<file path="src/rtl/adc_spi_slv_pkg.sv">
// Shared definitions for the ADC configuration SPI responder: FSM states,
// frame geometry and the position of the write flag in the address byte.
package adc_spi_slv_pkg;

  typedef enum logic [1:0] {
    ST_IDLE,
    ST_ADDR,
    ST_DATA,
    ST_HOLD
  } spi_state_t;

  localparam int ADDR_BITS   = 8;
  localparam int DATA_BITS   = 16;
  localparam int FRAME_BITS  = ADDR_BITS + DATA_BITS;
  localparam int WR_FLAG_BIT = 7;

endpackage

</file>
<file path="src/rtl/spi_pin_sync.sv">
// Two-flop synchroniser for one SPI pin followed by a registered edge
// detector. level, rise and fall all change on the same clk edge, three
// clk edges after the pin change is first sampled.
module spi_pin_sync (
  input  logic clk,
  input  logic sys_rst_n,
  input  logic pin,
  output logic level,
  output logic rise,
  output logic fall
);

  logic meta;
  logic sync;

  // Reset to 0 so a chip select already low at reset release produces no
  // falling edge; the frame in progress is then ignored.
  always_ff @(posedge clk or negedge sys_rst_n) begin
    if (!sys_rst_n) begin
      meta  <= 1'b0;
      sync  <= 1'b0;
      level <= 1'b0;
      rise  <= 1'b0;
      fall  <= 1'b0;
    end else begin
      meta  <= pin;
      sync  <= meta;
      level <= sync;
      rise  <= sync & ~level;
      fall  <= ~sync & level;
    end
  end

endmodule

</file>
<file path="src/rtl/adc_spi_slave_regfile.sv">
// SPI responder for 24-bit ADC configuration frames (rw + 7-bit address,
// 16-bit data) backed by a fabric register file. All pins are oversampled
// in the clk domain. The read-back path (MISO shift-out and rd_strobe) is
// built only when ADC_SPI_SLV_READBACK_EN is defined.
module adc_spi_slave_regfile
  import adc_spi_slv_pkg::*;
#(
  parameter int         NUM_REGS    = 32,
  parameter logic [6:0] STATUS_ADDR = 7'h12
) (
  input  logic                   clk,
  input  logic                   sys_rst_n,
  input  logic                   spi_sclk,
  input  logic                   spi_csb,
  input  logic                   spi_mosi,
  output logic                   spi_miso,
  input  logic [15:0]            status_in,
  output logic [NUM_REGS*16-1:0] reg_q,
  output logic                   wr_strobe,
  output logic [6:0]             wr_addr,
  output logic [15:0]            wr_data,
  output logic                   rd_strobe,
  output logic                   frame_err
);

  localparam int         AW         = (NUM_REGS > 1) ? $clog2(NUM_REGS) : 1;
  localparam logic [7:0] NUM_REGS_W = 8'(NUM_REGS);

  logic sclk_lvl, sclk_rise, sclk_fall;
  logic csb_lvl, csb_rise, csb_fall;
  logic mosi_lvl, mosi_rise, mosi_fall;

  spi_pin_sync u_sync_sclk (.clk(clk), .sys_rst_n(sys_rst_n), .pin(spi_sclk),
                            .level(sclk_lvl), .rise(sclk_rise), .fall(sclk_fall));
  spi_pin_sync u_sync_csb  (.clk(clk), .sys_rst_n(sys_rst_n), .pin(spi_csb),
                            .level(csb_lvl), .rise(csb_rise), .fall(csb_fall));
  spi_pin_sync u_sync_mosi (.clk(clk), .sys_rst_n(sys_rst_n), .pin(spi_mosi),
                            .level(mosi_lvl), .rise(mosi_rise), .fall(mosi_fall));

  spi_state_t  state;
  logic [4:0]  bit_cnt;
  logic [15:0] sin;
  logic        rw;
  logic [6:0]  addr;
  logic [6:0]  rd_addr;
  logic        addr_done;
  logic        wr_pend;
  logic        wr_ok;
  logic [15:0] regs [NUM_REGS];

  // rd_addr is the address byte as it completes on the 8th SCLK rise
  assign rd_addr   = {sin[5:0], mosi_lvl};
  assign addr_done = (state == ST_ADDR) && !csb_rise && sclk_rise &&
                     (bit_cnt == 5'(ADDR_BITS - 1));
  assign wr_ok     = ({1'b0, addr} < NUM_REGS_W) && (addr != STATUS_ADDR);

  // Frame sequencing: count SCLK rises, shift MOSI in, flag aborts and
  // request a commit once a full write frame has been received.
  always_ff @(posedge clk or negedge sys_rst_n) begin
    if (!sys_rst_n) begin
      state     <= ST_IDLE;
      bit_cnt   <= '0;
      sin       <= '0;
      rw        <= 1'b0;
      addr      <= '0;
      wr_pend   <= 1'b0;
      frame_err <= 1'b0;
    end else begin
      wr_pend   <= 1'b0;
      frame_err <= 1'b0;
      case (state)
        ST_IDLE: begin
          if (csb_fall) begin
            state   <= ST_ADDR;
            bit_cnt <= '0;
          end
        end
        ST_ADDR: begin
          if (csb_rise) begin
            state     <= ST_IDLE;
            frame_err <= 1'b1;
          end else if (sclk_rise) begin
            sin     <= {sin[14:0], mosi_lvl};
            bit_cnt <= bit_cnt + 5'd1;
            if (addr_done) begin
              // sin[6] holds bit 7 of the address byte until this shift
              rw    <= sin[WR_FLAG_BIT-1];
              addr  <= rd_addr;
              state <= ST_DATA;
            end
          end
        end
        ST_DATA: begin
          // A CSB rise coinciding with the last SCLK rise still completes
          if (sclk_rise && (bit_cnt == 5'(FRAME_BITS - 1))) begin
            sin     <= {sin[14:0], mosi_lvl};
            bit_cnt <= bit_cnt + 5'd1;
            state   <= ST_HOLD;
            wr_pend <= rw;
          end else if (csb_rise) begin
            state     <= ST_IDLE;
            frame_err <= 1'b1;
          end else if (sclk_rise) begin
            sin     <= {sin[14:0], mosi_lvl};
            bit_cnt <= bit_cnt + 5'd1;
          end
        end
        ST_HOLD: begin
          if (csb_rise) state <= ST_IDLE;
        end
        default: state <= ST_IDLE;
      endcase
    end
  end

  // Commit a completed write one clk after the last bit; writes to the
  // status address or beyond the register file are silently dropped.
  always_ff @(posedge clk or negedge sys_rst_n) begin
    if (!sys_rst_n) begin
      for (int k = 0; k < NUM_REGS; k++) regs[k] <= '0;
      wr_addr   <= '0;
      wr_data   <= '0;
      wr_strobe <= 1'b0;
    end else begin
      wr_strobe <= 1'b0;
      if (wr_pend && wr_ok) begin
        regs[addr[AW-1:0]] <= sin;
        wr_addr            <= addr;
        wr_data            <= sin;
        wr_strobe          <= 1'b1;
      end
    end
  end

  for (genvar k = 0; k < NUM_REGS; k++) begin : g_flat
    assign reg_q[16*k +: 16] = regs[k];
  end

`ifdef ADC_SPI_SLV_READBACK_EN
  logic [15:0] sout;
  logic [15:0] rd_word;

  // Read source: live status overrides the register at STATUS_ADDR
  always_comb begin
    rd_word = 16'h0000;
    if (rd_addr == STATUS_ADDR) rd_word = status_in;
    else if ({1'b0, rd_addr} < NUM_REGS_W) rd_word = regs[rd_addr[AW-1:0]];
  end

  // Shift-out: load on the last address bit, then advance on every SCLK
  // fall except the one right after loading so bit 15 meets the 9th rise.
  always_ff @(posedge clk or negedge sys_rst_n) begin
    if (!sys_rst_n) begin
      sout      <= '0;
      rd_strobe <= 1'b0;
      spi_miso  <= 1'b0;
    end else begin
      rd_strobe <= 1'b0;
      if (addr_done && !sin[WR_FLAG_BIT-1]) begin
        sout      <= rd_word;
        rd_strobe <= 1'b1;
      end else if ((state == ST_DATA) && sclk_fall &&
                   (bit_cnt != 5'(ADDR_BITS))) begin
        sout <= {sout[14:0], 1'b0};
      end
      spi_miso <= ((state == ST_DATA) && !rw) ? sout[15] : 1'b0;
    end
  end

  logic unused_sync;
  assign unused_sync = ^{sclk_lvl, csb_lvl, mosi_rise, mosi_fall};
`else
  assign spi_miso  = 1'b0;
  assign rd_strobe = 1'b0;

  logic unused_sync;
  assign unused_sync = ^{sclk_lvl, sclk_fall, csb_lvl, mosi_rise, mosi_fall,
                         status_in};
`endif

endmodule
</file>
<file path="config.mk">
export PLATFORM = ihp-sg13g2
export DESIGN_NAME = adc_spi_slave_regfile
export DESIGN_NICKNAME = d
export VERILOG_FILES = /design/src/rtl/adc_spi_slv_pkg.sv /design/src/rtl/spi_pin_sync.sv /design/src/rtl/adc_spi_slave_regfile.sv
export SDC_FILE = /design/constraint.sdc
export NUM_CORES = 1
export LEC_CHECK = 0
export ABC_AREA = 0
export ABC_CLOCK_PERIOD_IN_PS = 3200
export BUFFER_PORTS_ARGS = -buffer_cell sg13g2_buf_2
export CAP_MARGIN = 10
export CORE_MARGIN = 20
export CORE_UTILIZATION = 54
export CTS_CLUSTER_SIZE = 8
export DETAILED_ROUTE_END_ITERATION = 6
export GPL_TIMING_DRIVEN = 0
export PLACE_DENSITY_LB_ADDON = 0.12
export SLEW_MARGIN = 20
export SYNTH_ARGS = -nofsm -noshare
export SYNTH_HDL_FRONTEND = slang
export SYNTH_SLANG_ARGS = --single-unit
</file>
<file path="constraint.sdc">
create_clock -name clk -period 3.2 [get_ports clk]
set_input_delay 0.16 -clock clk [delete_from_list [all_inputs] [get_ports clk]]
set_output_delay 0.16 -clock clk [all_outputs]
set_load 0.01 [all_outputs]
</file>
# Word-level counts from Yosys, hierarchy flattened
# Index checks and enable logic that the tools add are counted.
word_totals:
  regBits: 581
  inputBits: 21
  word_cells: 114
classes:
  add_sub_neg: 1
  eq_ne: 9
  n_reduce_logical: 14
  n_bitwise: 8
  order_cmp: 3
  mux: 25
ops:
  columns: ["cell", "n"]
  rows:
  - ["bitwise mux 512 bit", 1]
  - ["demux 16 bit (select 5 bit)", 1]
  - ["2-to-1 mux 16 bit", 4]
  - ["case mux 16 bit (2 select lines)", 1]
  - ["2-to-1 mux 5 bit", 4]
  - ["case mux 5 bit (3 select lines)", 1]
  - ["2-to-1 mux 2 bit", 6]
  - ["case mux 2 bit (4 select lines)", 1]
  - ["logical AND 1 bit", 7]
  - ["< comparator 7 x 6 -> 1 bit, second input constant", 1]
  - ["inequality test 7 x 5 -> 1 bit, second input constant", 1]
  - ["greater-or-equal comparator 6 bit, second input constant", 1]
  - ["< comparator 6 x 1 -> 1 bit, second input constant", 1]
  - ["NOT 5 -> 6 bit", 1]
  - ["adder 5 x 1 -> 5 bit, second input constant", 1]
  - ["equality test 5 x 3 -> 1 bit, second input constant", 1]
  - ["equality test 5 bit, second input constant", 1]
  - ["2-to-1 mux 1 bit", 5]
  - ["equality test 2 bit, second input constant", 2]
  - ["NOT 1 bit", 4]
  - ["AND reduction 4 bit", 1]
  - ["AND 1 bit", 3]
  - ["inequality test 3 x 1 -> 1 bit, second input constant", 1]
  - ["inequality test 3 x 2 -> 1 bit, second input constant", 1]
  - ["other kinds (9)", 9]

# Depth between registers and ports, before layout
# Gate-level depths: netlist of run 1.
logic_depth:
  depth_word: 8
  depth_mapped: 8

# Modules after synthesis
# From an unflattened synthesis of run 1, not the netlist that was laid out.
unflattened:
  hier_cells: 1521
  area_unflattened_um2: 41820.7
modules_own_cells:
  columns: ["module", "area_each_um2", "seq_area_each_um2", "cells_each", "n_inst"]
  rows:
  - ["adc_spi_slave_regfile", 41031.4, 27090.8, 1500, 1]
  - ["spi_pin_sync", 263.1, 244.9, 7, 3]

# Least setup slack after synthesis of run 1
# Ideal clock, no wire load.
synth_timing:
  path_type: "flip-flop to flip-flop"
  start: "register addr[6]"
  end: "register regs (netlist bit reg_q[277])"
  setup_slack_ns: 1.985
  stages_incl_launch_ff: 9
  required_time_ns: 3.078
  period_less_slack_ns: 1.215
  t_arrival_ns: 1.092
  n_path_buf: 4
  path_cell_list: "dfrbpq_1 nand2b_2 buf_8 or2_2 buf_8 nor4_2 buf_8 buf_16 mux2_1"
synth_via:
  elab_chain_len: 3
synth_lines:
  columns: ["item", "line_no", "source"]
  rows:
  - ["from (decl)", "adc_spi_slave_regfile.sv:44", "logic [6:0] addr;"]
  - ["from (signal assigned)", "adc_spi_slave_regfile.sv:88", "addr <= rd_addr;"]
  - ["< comparator 7 x 6 -> 1 bit / inequality test 7 x 5 -> 1 bit (equally long branches)", "adc_spi_slave_regfile.sv:55", "assign wr_ok = ({1'b0, addr} < NUM_REGS_W) && (addr != STATUS_ADDR);"]
  - ["logical AND 1 bit (*)", "adc_spi_slave_regfile.sv:55", null]
  - ["logical AND 1 bit (*)", "adc_spi_slave_regfile.sv:126", "if (wr_pend && wr_ok) begin"]
  - ["to (signal, indexed assignment)", "adc_spi_slave_regfile.sv:127", "regs[addr[AW-1:0]] <= sin;"]
  - ["to (decl)", "adc_spi_slave_regfile.sv:49", "logic [15:0] regs [NUM_REGS];"]
# Every way passes the cells marked *; elsewhere a longest branch is shown, timed or not.
# A chain may end at the register's enable or synchronous reset.

# Final worst setup path of run 1
layout_timing:
  start: "register addr[5]"
  end: "register regs (netlist bit reg_q[412])"
# Same word-level chain as after synthesis.

==> flow_summary.toml, run 1 <==
[outcome]
status = "finished with violations"
failed_checks = "fanout limit"

[detailed_routing]
via_count = 15100
first_pass_iters = 5
drcViolationCount = 0
drt_iter0_drc = 828
ant_nets = 0
vias_per_cell = 6.37
wirelength_mm = 102
avgRoutedWirePerCell_um = 43.1

[sta]
clock.fmax_ghz = 0.519
rsz0062_at_grt = "no"
fin_skew_ns = 0.00880
tightest_slew_ns = 0.358
hold_ws_ns = 0.187
drv_slew = 0
drv_fanout = 1
period_minus_slack_ns = 1.93
finalSetupViolations = 0
finalCritPeriodShare_pct = 60.2
slew_headroom_pct = 85.7
hold_viol = 0

[finish]
area_growth_pct = 26.0
drive_gt1_share_pct = 31.9
antenna_cells = 0
final_cells = 2376
fin_util_pct = 68.8
final_nets = 2389

[worst_setup_path]
path_buf_inv = 7
cp.required_ns = 3.40
slowest_stage = "buf_1"
end_kind = "flip-flop"
max_stage_delay_ns = 0.26
arrival_ns = 2.13
path_class = "reg -> reg"
cp_top_family = "buffers and inverters"
cp-start-kind = "flip-flop"
path_cells = "buf_8, buf_1, or2_2, buf_8, buf_1, nor3_2, buf_4, buf_8, buf_1, mux2_1"
path_max_fanout = 8

[global_routing]
antenna_found_initial = 0
grt_max_degree = 17
grt_use_total_pct = 12.8
grt_pass1_wl_mm = 145
gr-total-overflow = 0
first_global_vias = 16500

[logic_synthesis]
ys_seq_area_share_pct = 66.0
netlist_instances = 1519
synth_seq_cells = 565
syn_area_per_cell_sq_um = 27.6
synth_area_sq_um = 42000
netlist-cell-type-count = 36
yosys_warnings = 1
ys.flop_type = "dfrbpq_1"

[pwr]
peakVddDrop_uv = 3280
power.leakage_uw = 1.96
pwr_density_cell_nw_per_um2 = 322

[floorplanning]
die_area_sq_um = 102000
start_util_pct = 54.6
pin_count = 560
core_sq_um = 76800
rows = 73
die_w_um = 319
nWellTaps = 0
fp.dieH_um = 319

[placement]
port-buffer-count = 525
dpl.hpwl_mm = 81.1
place_inst = 2275
routabilityCongestion = 0.590

[cts]
cts_root_buffer = "buf_16"
clock_sinks = 565
cts_made_buffers = 88
htree_num_levels = 4
cts_tree = "done"
cts_buffer_depth = 3
clk_latency_ns = 0.32
cts_resized = 0
clk_pin_slew_ns = 0.03

[worst_hold_path]
hold_class = "reg -> reg"

[run]
maxCapViolations = 0
power by group:
| part | switching, uW | internal (uW) |
|---|---|---|
| logic | 640 | 210 |
| registers | 22.1 | 9630 |
| clock network | 2130 | 4420 |
| total | 2790 | 14300 |
layer usage:
layer   up-vias  routed length [um]  track usage, %
Metal1     7436                   -               -
Metal2     7390               51300            30.1
Metal3      313               48600            21.7
Metal4        4                2350           0.268
Metal5        -                  78               0
repair_timing:
item / 4_1_cts / 5_1_grt
hold buffers: 3 / 0
endpoints found under the hold margin: 3 / 0
setup buffers: 0 / 0
worst paths after layout:
path                       slack, ns               end  cells past startpoint              from
min reg2reg                     0.19  u_sync_sclk.sync                      0  u_sync_sclk.meta
min                             0.19  u_sync_sclk.sync                      0  u_sync_sclk.meta
max                             1.27        reg_q[412]                     10           addr[5]
max in group asynchronous       2.02        reg_q[194]                      6         sys_rst_n
max reg2reg                     1.27        reg_q[412]                     10           addr[5]
min in group asynchronous       0.46        reg_q[255]                      3         sys_rst_n
final cells by class:
| type | count | area, sq um |
|---|---|---|
| flip-flops and latches | 565 | 27700 |
| fillers | 3237 | 23900 |
| multi-input cells | 756 | 11900 |
| repair buffers | 742 | 6360 |
| clock buffers | 98 | 4420 |
| plain buffers | 184 | 2320 |
| tie cells | 18 | 131 |
| inverters | 13 | 72.6 |
logic make-up after synthesis:
kind of cell	synth area share [%]
AO/OA/AOI/OAI	1.16
flip-flops	66.0
buffers and inverters	5.70
multiplexers	22.6
XOR/XNOR	0.0692
AND/OR/NAND/NOR	4.44
other	0.0173
cell usage in the layout (no fill, tap or decap), types with 3 or more instances in the layout:
| cell type | Yosys | routed |
|---|---|---|
| a21oi_1 | 5 | 5 |
| a22oi_1 | 34 | 34 |
| and2_1 | 6 | 6 |
| buf_1 | 81 | 295 |
| buf_16 | 2 | 99 |
| buf_2 | 31 | 556 |
| buf_4 | 32 | 32 |
| buf_8 | 38 | 39 |
| dfrbpq_1 | 565 | 565 |
| dlygate4sd3_1 | 0 | 3 |
| inv_1 | 12 | 12 |
| mux2_1 | 516 | 516 |
| mux2_2 | 7 | 7 |
| nand2_1 | 21 | 21 |
| nand2b_1 | 23 | 23 |
| nand2b_2 | 4 | 4 |
| nand3_1 | 35 | 35 |
| nand4_1 | 20 | 20 |
| nor2_1 | 9 | 9 |
| nor2b_1 | 27 | 27 |
| nor3_1 | 8 | 8 |
| nor3_2 | 12 | 12 |
| nor4_1 | 4 | 4 |
| nor4_2 | 5 | 5 |
| o21ai_1 | 5 | 5 |
| or2_1 | 4 | 4 |
| tielo | 1 | 18 |
sequential cells by signal, summed over array words and instances (netlist names), 2 cells and up:
name and flops:
reg_q 496, wr_data 16, addr 7, sin 16, bit_cnt 5, state 2
wr_addr 7
cells in the mapped netlist (2+ instances only):
master	count	share of area, %
nand3_1	35	0.76
nor2b_1	27	0.58
inv_1	12	0.16
nand4_1	20	0.52
buf_8	38	2.1
nand2b_1	23	0.50
nand2_1	21	0.36
nor2_1	9	0.16
dfrbpq_1	565	66
nor3_2	12	0.47
a21oi_1	5	0.11
buf_4	32	1.1
nor4_2	5	0.26
nor3_1	8	0.17
buf_16	2	0.22
and2_1	6	0.13
a221oi_1	2	0.069
mux2_2	7	0.33
buf_1	81	1.4
a22oi_1	34	0.88
mux2_1	516	22
buf_2	31	0.67
o21ai_1	5	0.11
xnor2_1	2	0.069
or2_1	4	0.086
nand2b_2	4	0.14
nor4_1	4	0.10
stage by stage:
step           power, uW  area, sq um  setup TNS (ns)  setup slack, ns
6_report           17100        52900               0             1.27
4_1_cts            17100        52900               0             1.29
5_1_grt            17400        52900               0             1.20
3_3_place_gp       10600        46900        -2043.04            -3.91
2_1_floorplan      10100        42100               0             1.99
3_5_place_dp       10600        48400               0             1.29
No activity file was read; power rests on OpenSTA's default activity.
==> run 2: changes to the inputs <==
ABC_AREA = 1   (was 0)
ABC_CLOCK_PERIOD_IN_PS = 1550   (was 3200)
CORE_UTILIZATION = 48   (was 54)
clock period = 1.55 ns   (was 3.2 ns; I/O delays follow)
==> run 2 against run 1 <==
Compared with the run above:
- the run still ends with fanout limit unresolved
- critical endpoint is now reg_q[410]
- critical path depth unchanged
- cell count increased by 26%
- global-route usage increased by 1.1 points
- cell area decreased by 0.61%
==> flow_summary.toml, run 2 <==
[logic_synthesis]
syn_area_per_cell_sq_um = 19.7
synth_area_sq_um = 40900
synth_area_leader_cell = "dfrbpq_1"
ys.flop_type = "dfrbpq_1"
netlist_top_cells_count = "nand2_1, dfrbpq_1, o21ai_1"
netlist-cell-type-count = 28
yosys_warnings = 1
ys_seq_area_share_pct = 67.7
yosys.area.top_type_share_pct = 67.7
netlist_instances = 2074
synth.area.top_cells = "dfrbpq_1, nand2_1, o21ai_1, buf_8, nand3_1"
synth_seq_cells = 565
yosysMostFrequentCell = "nand2_1"

[floorplanning]
start_util_pct = 48.9
die_area_sq_um = 110000
die_w_um = 332
pin_count = 560
rows = 76
fp.dieH_um = 332
core_sq_um = 83700
nWellTaps = 0

[sta]
fin_skew_ns = 0.00705
period_minus_slack_ns = 1.52
tightest_slew_ns = 0.383
finalCritPeriodShare_pct = 97.9
finalSetupViolations = 0
slew_headroom_pct = 84.7
clock.fmax_ghz = 0.659
hold_viol = 0
drv_slew = 0
fin_ws_ns = 0.0332
drv_fanout = 1

[global_routing]
antenna_found_initial = 0
top_usage_layer = "Metal2"
grt_use_total_pct = 13.9
grt_pass1_wl_mm = 170
use_metal4_pct = 0.456
metal3_usage_pct = 22.8
gr-total-overflow = 0
grt_max_degree = 17
use_metal2_pct = 33.4
first_global_vias = 19000

[worst_setup_path]
path_cells = "nor3_2, buf_1, nand3_1, nor2b_1, buf_2, buf_2, buf_2, buf_1, nand3_1, nand2_1"
cp-start-kind = "flip-flop"
rr_worst_depth = 10
cp.required_ns = 1.75
cpMostUsedCell = "buf_2"
r2r_setup_slack_ns = 0.03
max_stage_delay_ns = 0.19
end_kind = "flip-flop"
slowest_stage = "dfrbpq_1"
path_max_fanout = 8
path_class = "reg -> reg"
arrival_ns = 1.72

[detailed_routing]
avgRoutedWirePerCell_um = 40.9
wirelength_mm = 122
drt_iter0_drc = 984
drcViolationCount = 0
vias_per_cell = 6.34
first_pass_iters = 5
via_count = 18900
ant_nets = 0

[cts]
clock_sinks = 565
clk_pin_slew_ns = 0.03
cts_root_buffer = "buf_16"
cts_made_buffers = 88
cts_tree = "done"
htree_num_levels = 4
cts_buffer_depth = 3
clk_latency_ns = 0.33

[placement]
dpl.hpwl_mm = 94.7
port-buffer-count = 525
pre_cts_ws_ns = -0.408
place_inst = 2873
routabilityCongestion = 0.624

[finish]
final_nets = 2997
n_fill_cell = 4112
area_growth_pct = 28.5
drive_gt1_share_pct = 29.5
antenna_cells = 0
multi_input_area_sq_um = 10400
largest_reg_flops = 496
final_common_cell = "buf_2"
final_cells = 2984
final_cell_mix = "buf_2, nand2_1, dfrbpq_1"
regArea_sq_um = 27700

[outcome]
failed_checks = "fanout limit"
status = "finished with violations"

[pwr]
power.leakage_uw = 2.35
peakVddDrop_uv = 21400
pwr_density_cell_nw_per_um2 = 677

[worst_hold_path]
hold_class = "reg -> reg"
min_path_cells = 0

[run]
maxCapViolations = 0
==> run 2: changes by cell type in the layout (fill, tap and decap cells not counted), sizes merged, moves of 26 or more <==
cell,before,now
nand2b,27,1
nand2,22,638
nand3,35,97
buf,1021,1099
o21ai,5,443
a22oi,34,0
mux2,523,2
==> run 2: final cells by class <==
class	count	share of cell area [%]
Sequential cell	565	52.7
Buffer	202	4.93
Inverter	34	0.400
Tie cell	18	0.249
Clock buffer	98	8.42
Multi-Input combinational cell	1265	19.9
Timing Repair Buffer	802	13.5
==> run 2: cells by family after synthesis <==
| kind of cell | count (synthesis) | share of synthesized area [%] |
|---|---|---|
| AOI/OAI and AO/OA | 465 | 10.3 |
| xor gates and xnor gates | 4 | 0.142 |
| buffers and inverters | 243 | 6.84 |
| DFF | 565 | 67.7 |
| muxes | 2 | 0.0887 |
| other | 1 | 0.0177 |
| and+or+nand+nor | 794 | 14.9 |
==> run 2: final timing paths <==
check | endpoint | startpoint
min in group asynchronous | reg_q[463] | sys_rst_n
max in group asynchronous | reg_q[402] | sys_rst_n
hold reg to reg | u_sync_sclk.sync | u_sync_sclk.meta
setup / recovery | reg_q[410] | addr[5]
hold / removal | u_sync_sclk.sync | u_sync_sclk.meta
setup reg to reg | reg_q[410] | addr[5]
==> run 2: timing repair <==
action / CTS / global route
hold buffers: 3 / 0
pin swaps: 4 / 6
gates resized for setup: 68 / 61
setup endpoints to repair: 316 / 326
endpoints found under the hold margin: 3 / 0
setup buffers: 5 / 12
==> run 2: routing by layer <==
layer	routed length, um	share of wire (%)
Metal5	821	0.67
Metal4	4190	3.4
Metal3	55400	45
Metal2	61600	50
==> run 2: report_power, final <==
part	internal (uW)	switching [uW]
logic	394	1590
registers	19900	54.5
clock network	9120	4490
==> run 2: stage by stage <==
| stage | hold WS [ns] | TNS (ns) | cell area [sq um] | util, % | power (uW) |
|---|---|---|---|---|---|
| floorplan | 0.110 | 0 | 41000 | - | 20900 |
| global placement | 0.169 | -2961.08 | 45800 | 54.7 | 22100 |
| detailed placement | 0.168 | -63.33 | 47700 | 56.9 | 22100 |
| CTS | 0.167 | 0 | 52300 | 62.5 | 35600 |
| global route | 0.174 | -0.421 | 52600 | 62.8 | 36300 |
| finish | 0.192 | 0 | 52600 | 62.8 | 35600 |
==> run 2: worst max-delay path, delay by kind of cell (launching register included) <==
family / cells / cell delay [ns]
buf+inv: 5 / 0.65
flops: 1 / 0.19
simple gates: 5 / 0.55
==> run 3: changes to the inputs <==
ABC_CLOCK_PERIOD_IN_PS = 1450   (was 1550)
CELL_PAD_IN_SITES_DETAIL_PLACEMENT = 0   (was not set)
CELL_PAD_IN_SITES_GLOBAL_PLACEMENT = 1   (was not set)
CORE_UTILIZATION = 43   (was 48)
clock period = 1.45 ns   (was 1.55 ns; I/O delays follow)
==> run 3 against run 2 <==
Compared with the run above:
- sequential cell count did not move
- the run still ends with fanout limit unresolved
- global-route usage fell by 0.88 points
- register-to-register slack barely moved
- highest routed layer unchanged
- hold slack got worse by 0.0016 ns
- critical endpoint is now reg_q[460]
- cell area rose by 2.0%
- combinational power rose by 8%
- clock-buffer cell count did not move
- sequential share of layout area fell by 0.99 points
- setup slack got worse by 0.0014 ns
- die area rose by 10%
- clock skew rose by 0.0013 ns
- non-clock buffer count rose by 16
==> flow_summary.toml, run 3 (same netlist as run 2, synthesis figures left out) <==
[cts]
clk_latency_ns = 0.34
cts_made_buffers = 88
cts_root_buffer = "buf_16"
clk_pin_slew_ns = 0.03
cts_tree = "done"
cts_buffer_depth = 3
htree_num_levels = 4
clock_sinks = 565

[placement]
port-buffer-count = 525
dpl.hpwl_mm = 98.0
routabilityCongestion = 0.601
place_inst = 2874
pre_cts_ws_ns = -0.580

[worst_setup_path]
cp.required_ns = 1.65
path_max_fanout = 8
path_class = "reg -> reg"
end_kind = "flip-flop"
arrival_ns = 1.62
rr_endpoint = "reg_q[460]"
rr_worst_depth = 7
r2r_start = "addr[3]"
r2r_setup_slack_ns = 0.03
cp-start-kind = "flip-flop"

[floorplanning]
start_util_pct = 43.9
die_w_um = 348
die_area_sq_um = 121000
fp.dieH_um = 348
core_sq_um = 93200
rows = 80
pin_count = 560
nWellTaps = 0

[finish]
final_cell_mix = "buf_2, nand2_1, dfrbpq_1"
regArea_sq_um = 27700
area_growth_pct = 31.0
n_fill_cell = 4872
antenna_cells = 0
final_nets = 3013
multi_input_area_sq_um = 10500
final_common_cell = "buf_2"
fin_util_pct = 57.5
drive_gt1_share_pct = 32.1
final_cells = 3000
largest_reg_flops = 496

[sta]
tightest_slew_ns = 0.354
clock.fmax_ghz = 0.705
rsz0062_at_grt = "yes"
slew_headroom_pct = 85.9
hold_viol = 0
finalSetupViolations = 0
period_minus_slack_ns = 1.42
fin_ws_ns = 0.0319
fin_skew_ns = 0.00834
finalCritPeriodShare_pct = 97.8
hold_ws_ns = 0.190
fin_setup_tns_ns = 0
drv_slew = 0
drv_fanout = 1

[worst_hold_path]
hp-start = "u_sync_mosi.sync"
hold_class = "reg -> reg"
hold_end = "u_sync_mosi.level"
min_path_cells = 0

[global_routing]
antenna_found_initial = 0
grt_pass1_wl_mm = 173
gr-total-overflow = 0
first_global_vias = 19300
grt_use_total_pct = 13.1
grt_max_degree = 17

[detailed_routing]
maxUsedRoutingLayer = "Metal5"
drt_iter0_drc = 1064
wl_metal2_mm = 62.7
first_pass_iters = 4
wl_metal3_mm = 59.4
ant_nets = 0
vias_per_cell = 6.23
via_count = 18700
metal4_length_mm = 3.04
wirelength_mm = 125
drcViolationCount = 0
avgRoutedWirePerCell_um = 41.8

[pwr]
pwr_density_cell_nw_per_um2 = 712
power.leakage_uw = 2.88
peakVddDrop_uv = 32300

[run]
maxCapViolations = 0

[outcome]
status = "finished with violations"
failed_checks = "fanout limit"
## run 3: cell types whose count changed in the layout (fill, tap and decap cells not counted), moves of 9 or more
| cell | delta |
|---|---|
| nand2_2 | +21 |
| buf_1 | -36 |
| buf_16 | +12 |
| nand2_1 | -21 |
| buf_8 | +9 |
| buf_4 | +27 |
## run 3: what timing repair did
| item | in CTS | in global routing |
|---|---|---|
| gates resized for setup | 128 | 159 |
| endpoints found under the hold margin | 3 | 0 |
| endpoints found under the setup margin | 405 | 386 |
| setup buffers | 10 | 25 |
| pin swaps | 6 | 8 |
| hold buffers | 3 | 0 |
## run 3: final cells by class
type / count / share of cell area, %
flip-flops and latches: 565 / 51.7
multi-input cells: 1265 / 19.6
repair buffers: 821 / 14.9
clock buffers: 98 / 8.25
plain buffers: 199 / 4.84
inverters: 34 / 0.403
tie cells: 18 / 0.244
## run 3: worst max-delay path by stage
stage	start	to	slack, ns	depth (start not counted)
after floorplan	addr[1]	reg_q[59]	0.36	10
after global placement	sys_rst_n	reg_q[104]	-5.77	1
after detailed placement	sin[9]	reg_q[233]	-0.58	6
after CTS	sin[11]	reg_q[251]	0.0004	5
after global routing	addr[5]	reg_q[105]	-0.06	10
final	addr[3]	reg_q[460]	0.03	7
## run 3: stage by stage
step / area (sq um) / total power, uW
final: 53600 / 38200
after global routing: 53600 / 38900
after CTS: 52600 / 38200
after detailed placement: 47700 / 23600
after global placement: 45800 / 23700
after floorplan: 41000 / 22300
## run 3: critical path, stage by stage, from the launching register on
cell and delay [ns]:
dfrbpq_1 0.18, buf_8 0.08, nand2_1 0.08, nor2_1 0.22
nand2_1 0.26, buf_2 0.15, buf_1 0.17, o21ai_1 0.12
## run 3: metal layers
metal	up-vias	track usage [%]
Metal1	9077	-
Metal2	9177	30.3
Metal3	421	22.2
Metal4	18	0.357
Metal5	-	0.103
## run 3: power by group
part	switching [uW]	internal [uW]
clock	4820	9760
combinational	1680	465
sequential	129	21300
